`config.mk`:
```
export PLATFORM = asap7
export DESIGN_NAME = mem_port_arbiter
export DESIGN_NICKNAME = d
export VERILOG_FILES = /design/src/rtl/mem_port_arbiter.sv
export SDC_FILE = /design/constraint.sdc
export NUM_CORES = 1
export LEC_CHECK = 0
export BUFFER_PORTS_ARGS = -buffer_cell BUFx2_ASAP7_75t_R
export CAP_MARGIN = 5
export CORE_MARGIN = 1.2
export CORE_UTILIZATION = 30
export CORNER = TC
export CTS_BUF_LIST = BUFx4_ASAP7_75t_R BUFx8_ASAP7_75t_R
export DETAILED_ROUTE_END_ITERATION = 6
export PLACE_DENSITY = 0.57
export SKIP_CTS_REPAIR_TIMING = 1
export SLEW_MARGIN = 0
export SYNTH_ARGS = -nofsm -noshare
export SYNTH_HDL_FRONTEND = slang
export SYNTH_SLANG_ARGS = --single-unit
```
`constraint.sdc`:
```
# times in ps, capacitances in fF
create_clock -name clock -period 920 [get_ports clock]
set_clock_uncertainty 20 [all_clocks]
set_input_delay 138 -clock clock [delete_from_list [all_inputs] [get_ports clock]]
set_output_delay 138 -clock clock [all_outputs]
set_load 10 [all_outputs]
```
`src/rtl/mem_port_arbiter.sv`:
```
// Two-port arbiter in front of the single-ported Memory: CPU data port and display refresh.
// One registered transaction at a time, round-robin with a display urgent override.
//
// state      | meaning
// -----------+--------------------------------------------------------------
// ST_IDLE    | waiting; arbitrate and latch the winner onto the mem_* pins
// ST_ISSUE   | mem_* presented to Memory; read data captured at end of cycle
// ST_RESP    | winner's ack is high; strobes are low; back to idle next
module mem_port_arbiter #(
    parameter int ADDR_W = 18,
    parameter int DATA_W = 32,
    parameter int CNT_W  = 16
) (
    input  logic              clock,
    input  logic              reset,
    input  logic              cpu_req,
    input  logic              cpu_we,
    input  logic              cpu_byte,
    input  logic [ADDR_W-1:0] cpu_addr,
    input  logic [DATA_W-1:0] cpu_wdata,
    output logic              cpu_ack,
    output logic [DATA_W-1:0] cpu_rdata,
    input  logic              vid_req,
    input  logic              vid_urgent,
    input  logic [ADDR_W-1:0] vid_addr,
    output logic              vid_ack,
    output logic [DATA_W-1:0] vid_rdata,
    output logic              mem_isWrite,
    output logic              mem_byteWrite,
    output logic              mem_byteRead,
    output logic [ADDR_W-1:0] mem_address,
    output logic [DATA_W-1:0] mem_writeData,
    input  logic [DATA_W-1:0] mem_data,
    output logic              busy,
    output logic [CNT_W-1:0]  contention_cnt
);

    localparam logic [1:0] ST_IDLE  = 2'd0;
    localparam logic [1:0] ST_ISSUE = 2'd1;
    localparam logic [1:0] ST_RESP  = 2'd2;

    logic [1:0]        state_q, state_d;
    logic              last_vid_q, last_vid_d;
    logic              owner_vid_q, owner_vid_d;
    logic              is_write_q, is_write_d;
    logic              byte_write_q, byte_write_d;
    logic              byte_read_q, byte_read_d;
    logic [ADDR_W-1:0] address_q, address_d;
    logic [DATA_W-1:0] write_data_q, write_data_d;
    logic              cpu_ack_q, cpu_ack_d;
    logic              vid_ack_q, vid_ack_d;
    logic [DATA_W-1:0] cpu_rdata_q, cpu_rdata_d;
    logic [DATA_W-1:0] vid_rdata_q, vid_rdata_d;
    logic [CNT_W-1:0]  cnt_q, cnt_d;
    logic              pick_vid;

    // On a tie the display wins if urgent or if the CPU had the last grant.
    assign pick_vid = vid_req && (!cpu_req || vid_urgent || !last_vid_q);

    always_comb begin
        state_d      = state_q;
        last_vid_d   = last_vid_q;
        owner_vid_d  = owner_vid_q;
        is_write_d   = is_write_q;
        byte_write_d = byte_write_q;
        byte_read_d  = byte_read_q;
        address_d    = address_q;
        write_data_d = write_data_q;
        cpu_ack_d    = 1'b0;
        vid_ack_d    = 1'b0;
        cpu_rdata_d  = cpu_rdata_q;
        vid_rdata_d  = vid_rdata_q;
        cnt_d        = cnt_q;
        case (state_q)
            ST_IDLE: begin
                if (cpu_req && vid_req && (cnt_q != {CNT_W{1'b1}})) begin
                    cnt_d = cnt_q + 1'b1;
                end
                if (cpu_req || vid_req) begin
                    state_d     = ST_ISSUE;
                    owner_vid_d = pick_vid;
                    last_vid_d  = pick_vid;
                    if (pick_vid) begin
                        address_d    = vid_addr;
                        is_write_d   = 1'b0;
                        byte_write_d = 1'b0;
                        byte_read_d  = 1'b0;
                    end else begin
                        address_d    = cpu_addr;
                        write_data_d = cpu_wdata;
                        is_write_d   = cpu_we;
                        byte_write_d = cpu_we && cpu_byte;
                        byte_read_d  = !cpu_we && cpu_byte;
                    end
                end
            end
            ST_ISSUE: begin
                state_d      = ST_RESP;
                is_write_d   = 1'b0;
                byte_write_d = 1'b0;
                byte_read_d  = 1'b0;
                if (owner_vid_q) begin
                    vid_ack_d   = 1'b1;
                    vid_rdata_d = mem_data;
                end else begin
                    cpu_ack_d = 1'b1;
                    if (!is_write_q) begin
                        cpu_rdata_d = mem_data;
                    end
                end
            end
            ST_RESP: begin
                state_d = ST_IDLE;
            end
            default: begin
                state_d = ST_IDLE;
            end
        endcase
    end

    always_ff @(posedge clock or posedge reset) begin
        if (reset) begin
            state_q      <= ST_IDLE;
            last_vid_q   <= 1'b1;
            owner_vid_q  <= 1'b0;
            is_write_q   <= 1'b0;
            byte_write_q <= 1'b0;
            byte_read_q  <= 1'b0;
            address_q    <= '0;
            write_data_q <= '0;
            cpu_ack_q    <= 1'b0;
            vid_ack_q    <= 1'b0;
            cpu_rdata_q  <= '0;
            vid_rdata_q  <= '0;
            cnt_q        <= '0;
        end else begin
            state_q      <= state_d;
            last_vid_q   <= last_vid_d;
            owner_vid_q  <= owner_vid_d;
            is_write_q   <= is_write_d;
            byte_write_q <= byte_write_d;
            byte_read_q  <= byte_read_d;
            address_q    <= address_d;
            write_data_q <= write_data_d;
            cpu_ack_q    <= cpu_ack_d;
            vid_ack_q    <= vid_ack_d;
            cpu_rdata_q  <= cpu_rdata_d;
            vid_rdata_q  <= vid_rdata_d;
            cnt_q        <= cnt_d;
        end
    end

    assign cpu_ack        = cpu_ack_q;
    assign vid_ack        = vid_ack_q;
    assign cpu_rdata      = cpu_rdata_q;
    assign vid_rdata      = vid_rdata_q;
    assign mem_isWrite    = is_write_q;
    assign mem_byteWrite  = byte_write_q;
    assign mem_byteRead   = byte_read_q;
    assign mem_address    = address_q;
    assign mem_writeData  = write_data_q;
    assign busy           = (state_q != ST_IDLE);
    assign contention_cnt = cnt_q;

endmodule

```
==> flow_summary.json, run 1 <==
{
  "grt-ovfl-total": 0,
  "power.leakage_nw": 80.04,
  "synth_seq_cells": 139,
  "hold_path_end": "contention_cnt[2]",
  "dp.cells": 1072,
  "finalNonFillerCells": 1104,
  "root_buffer": "BUFx4",
  "ys.flop_type": "DFFASRHQNx1",
  "vdd.ir_drop.worst_mv": 2.838,
  "finalCritPeriodShare_pct": 50.34,
  "netlist_area_um2": 90.57,
  "mostFrequentLayoutCell": "BUFx2",
  "yosysWarnings": 1,
  "finalNetCount": 1072,
  "syn_area_per_cell_um2": 0.1525,
  "clk_pin_slew_worst_paths_ps": 17,
  "die_y_um": 19.78,
  "synth_area_leader_cell": "DFFASRHQNx1",
  "wirelength_mm": 2.221,
  "grt_pass1_wl_mm": 3.373,
  "wl_per_cell_um": 2.012,
  "timing.rr.start": "state_q[0]",
  "coreArea_um2": 293.9,
  "min_from": "contention_cnt[2]",
  "r2r_setup_slack_ps": 457,
  "critPathMaxFanout": 35,
  "ant_nets": 0,
  "cts_buffers": 17,
  "synth_cells": 594,
  "diodes": 0,
  "dr.pass1.iters": 4,
  "r2r_end": "mem_writeData[12]",
  "grt_pass1_vias": 6167,
  "worst_pin_slew_ps": 282.1,
  "timing.fmax_mhz": 2159,
  "die_area_um2": 391.1,
  "cap_violations": 0,
  "via_count": 6712,
  "slew_violations": 0,
  "grt_max_degree": 72,
  "drive_gt1_share_pct": 45.19,
  "finalSetupTns_ps": 0,
  "rows": 63,
  "cts.sinks": 139,
  "path_delay_family": "simple AND/OR/NAND/NOR gates",
  "slowest_delay_ps": 170,
  "yosysUniqueCellTypes": 29,
  "cp_cell_sequence": "AND3x1 > NAND2x1 > OA21x2",
  "setup_violations": 0,
  "dp_hpwl_mm": 1.606,
  "drtIter0Drc": 131,
  "hold_class": "flip-flop to flip-flop",
  "die_x_um": 19.78,
  "htreeDepth": 4,
  "netlist.area_leader.share_pct": 58.18,
  "final_cell_mix": "BUFx2, INVx1, DFFASRHQNx1, TIEHIx1, OA21x2",
  "async_flop_share_pct": 100.0,
  "track_usage_pct": 6.861,
  "min_path_cells": 1,
  "startpoint": "state_q[0]",
  "power_density_mw_per_mm2": 9918,
  "ios": 243,
  "crit_required_ps": 959,
  "clk_latency_ps": 79,
  "outcome": "complete, no violations",
  "finalInstanceArea_um2": 120.0,
  "clk_path_buf_depth": 2,
  "port_buffers": 242,
  "fin_crit_ps": 463.1,
  "critical-path-slowest-cell": "NAND2x1",
  "place_congestion": 0.5370,
  "syn_to_final_growth_pct": 32.44,
  "critPathCaptureType": "flip-flop",
  "crit_buf_inv": 0,
  "startpoint_type": "flip-flop",
  "remaining_drc_errors": 0,
  "path_class": "flip-flop to flip-flop",
  "via_per_inst": 6.080,
  "relSlewSlack_pct": 11.85,
  "yosys-top-cells-area": "DFFASRHQNx1, OA21x2, INVx1",
  "rsz0062_at_grt": "false",
  "cp_data_arrival_time_ps": 502,
  "dpl_cell_area_um2": 115.8,
  "initial_core_util_pct": 30.81,
  "final-hold-violation-count": 0,
  "r2r_cells": 3,
  "ys_seq_area_share_pct": 58.18,
  "tritoncts": "built"
}
cells by family after synthesis:
group	count (synthesis)	share of synthesized area, %
AOI/OAI and AO/OA	156	18.56
xor gates and xnor gates	13	2.479
buffers and inverters	177	9.836
DFF	139	58.18
other	1	0.04829
and+or+nand+nor	108	10.90
cell usage after synthesis (4+ instances only):
cell type,n
INVx1,144
DFFASRHQNx1,139
OA21x2,96
AO21x1,35
NAND2x1,35
OR2x2,33
BUFx2,25
AO222x2,18
XNOR2x1,11
NOR2x1,8
AND3x1,6
AND4x2,5
BUFx3,5
OR4x1,5
OR3x1,4
state kept, by name, indices dropped and copies added (netlist names):
signal	cells
vid_ack	1
last_vid_q	1
contention_cnt	16
cpu_ack	1
state_q	2
vid_rdata	32
mem_isWrite	1
mem_byteWrite	1
owner_vid_q	1
mem_writeData	32
mem_byteRead	1
cpu_rdata	32
mem_address	18
worst max-delay path by stage:
| stage | end | slack (ps) | cells after the start |
|---|---|---|---|
| finish | mem_writeData[12] | 457 | 3 |
| global route | mem_writeData[12] | 440 | 3 |
| CTS | mem_writeData[31] | 459 | 3 |
| detailed placement | mem_writeData[27] | 388 | 4 |
| global placement | mem_writeData[31] | 391 | 4 |
| floorplan | last_vid_q | 233 | 1 |
stage by stage:
stage	setup slack (ps)	utilization [%]	power, mW	hold WS [ps]
after floorplan	233.1	-	0.9264	39.59
after global placement	390.7	39.40	1.055	42.46
after detailed placement	388.3	39.40	1.057	42.68
after CTS	459.4	40.81	1.200	42.28
after global routing	439.7	40.81	1.229	45.74
final	456.9	40.81	1.190	41.70
report_power, final:
group	total, mW	internal (mW)	switching (mW)
registers	0.348	0.306	0.0424
logic	0.700	0.223	0.476
clock network	0.142	0.0674	0.0747
final cells by class:
class | instances | area, um^2
Tap cell | 126 | 3.674
Inverter | 145 | 6.401
Clock buffer | 17 | 2.901
Sequential cell | 139 | 52.69
Multi-Input combinational cell | 277 | 28.93
Tie cell | 139 | 6.080
Timing Repair Buffer | 246 | 18.05
Fill cell | 1535 | 174.0
Clock inverter | 15 | 1.225
layer usage:
metal	GRT usage, %	vias up	share of wire [%]	routed length, um
M3	11.83	428	42	927
M1	-	2468	-	-
M7	0	-	0	0
M2	15.72	3665	40	878
M5	2.903	4	7.1	158
M6	0	0	0	0
M4	3.784	147	11	255
Note: power is estimated with default switching activity, not from simulation.
==> run 2: changes to the inputs <==
Settings changed: ABC_AREA from default to 1, PLACE_DENSITY 0.57 to 0.59.
Clock period 920 ps to 400 ps, I/O delays scaled along.
==> flow_summary.json, run 2 <==
{
  "via_per_inst": 5.640,
  "grt-ovfl-total": 0,
  "ys_seq_area_share_pct": 54.83,
  "timing.rr.start": "contention_cnt[6]",
  "multi_input_area_um2": 34.18,
  "fin_crit_ps": 317.3,
  "tritoncts": "built",
  "outcome": "complete, no violations",
  "grt_pass1_wl_mm": 3.592,
  "cp_data_arrival_time_ps": 237,
  "place_congestion": 0.5392,
  "fin_ws_ps": 82.68,
  "die_x_um": 20.30,
  "drtIter0Drc": 157,
  "fillCellCount": 1581,
  "syn_area_per_cell_um2": 0.1426,
  "power_density_mw_per_mm2": 19850,
  "syn_to_final_growth_pct": 45.26,
  "wl_per_cell_um": 1.756,
  "final_cell_mix": "BUFx2, INVx1, DFFASRHQNx1, TIEHIx1, AO21x1",
  "dr.pass1.iters": 4,
  "die_area_um2": 412.0,
  "cap_violations": 0,
  "netlist_top_cells_count": "INVx1, DFFASRHQNx1, AO21x1",
  "async_flop_share_pct": 100.0,
  "relSlewSlack_pct": 14.25,
  "clk_path_buf_depth": 2,
  "yosysUniqueCellTypes": 25,
  "yosysWarnings": 1,
  "finalNetCount": 1338,
  "wl_m4_um": 335,
  "startpoint_type": "flip-flop",
  "netlist_area_um2": 96.10,
  "ios": 243,
  "cts_buffers": 17,
  "finalSetupTns_ps": 0,
  "diodes": 0,
  "startpoint": "contention_cnt[9]",
  "drive_gt1_share_pct": 39.87,
  "critPathMaxFanout": 5,
  "dr_wl_m3_mm": 1.062,
  "finalInstanceArea_um2": 139.6,
  "finalNonFillerCells": 1374,
  "clk_pin_slew_worst_paths_ps": 19,
  "synth_seq_cells": 139,
  "port_buffers": 242,
  "track_usage_pct": 6.893,
  "r2r_setup_slack_ps": 90,
  "rows": 65,
  "path_class": "flip-flop to output pin",
  "dp_hpwl_mm": 1.755,
  "clk_latency_ps": 80,
  "wl_m2_um": 917,
  "ant_nets": 0,
  "coreArea_um2": 312.7,
  "synth_area_leader_cell": "DFFASRHQNx1",
  "remaining_drc_errors": 0,
  "wirelength_mm": 2.413,
  "htreeDepth": 4,
  "mostFrequentLayoutCell": "BUFx2",
  "setup_violations": 0,
  "yosysMostFrequentCell": "INVx1",
  "initial_core_util_pct": 30.73,
  "grt_pass1_vias": 6665,
  "via_count": 7750,
  "final-hold-violation-count": 0,
  "root_buffer": "BUFx4",
  "power_mw": 2.771,
  "netlist.area_leader.share_pct": 54.83,
  "finalCritPeriodShare_pct": 79.33,
  "die_y_um": 20.30,
  "ys.flop_type": "DFFASRHQNx1",
  "crit_required_ps": 320,
  "dp.cells": 1169,
  "grt_max_degree": 69,
  "rsz0062_at_grt": "false",
  "power.leakage_nw": 93.42,
  "timing.fmax_mhz": 3151,
  "seqCellArea_um2": 52.69,
  "hold_class": "input pin to asynchronous set/reset pin",
  "pre_cts_ws_ps": 88.70,
  "critPathCaptureType": "output pin",
  "worst_pin_slew_ps": 274.4,
  "yosys-top-cells-area": "DFFASRHQNx1, AO21x1, NOR2x1",
  "dpl_cell_area_um2": 122.7,
  "cts.sinks": 139,
  "synth_cells": 674,
  "slew_violations": 0,
  "vdd.ir_drop.worst_mv": 4.098
}
==> run 2: final timing paths <==
kind                       depth (start not counted)                  to
hold reg to reg                                    1  contention_cnt[15]
setup / recovery                                   2   contention_cnt[9]
hold / removal                                     3          state_q[1]
setup reg to reg                                   7  contention_cnt[11]
min in group clock                                 4    mem_writeData[5]
max in group asynchronous                          4       vid_rdata[12]
==> run 2: layout make-up <==
type,count,area share (%)
Clock buffer,19,2.225
Clock inverter,13,0.8356
Inverter,151,4.878
Multi-Input combinational cell,354,24.48
Sequential cell,139,37.75
Tap cell,130,2.716
Tie cell,139,4.356
Timing Repair Buffer,429,22.76
==> run 2: through the flow <==
step | utilization, % | hold WS [ps]
6_report | 44.63 | 4.562
5_1_grt | 44.63 | 0.7683
4_1_cts | 40.60 | -26.33
3_5_place_dp | 39.24 | 43.56
3_3_place_gp | 39.24 | 41.99
2_1_floorplan | - | 38.89
==> run 2: power breakdown <==
group | internal [mW] | switching (mW) | total, mW | leakage [nW]
Clock | 0.164 | 0.172 | 0.336 | 5.56
Sequential | 0.663 | 0.119 | 0.782 | 23.4
Combinational | 0.501 | 1.15 | 1.65 | 64.4
Total | 1.33 | 1.44 | 2.77 | 93.4
==> run 2: kinds of logic (layout without fill, tap and decap cells) <==
group / count (synthesis) / in the layout / share of synthesized area [%]
AOI/OAI and AO/OA: 135 / 135 / 13.85
and+or+nand+nor: 208 / 208 / 19.88
other: 1 / 139 / 0.04552
buffers and inverters: 180 / 612 / 9.558
DFF: 139 / 139 / 54.83
xor gates and xnor gates: 11 / 11 / 1.836
==> run 2: worst max-delay path, stage by stage, from the launching register on <==
cell         delay, ps
DFFASRHQNx1         72
INVx1               36
BUFx2               47
==> run 2: layer usage <==
layer / up-vias / part of all wire [%] / track usage [%]
M1: 3024 / - / -
M2: 4089 / 38 / 15.17
M3: 522 / 44 / 12.04
M4: 115 / 14 / 4.843
M5: 0 / 4.1 / 2.182
M6: 0 / 0 / 0
M7: - / 0 / 0
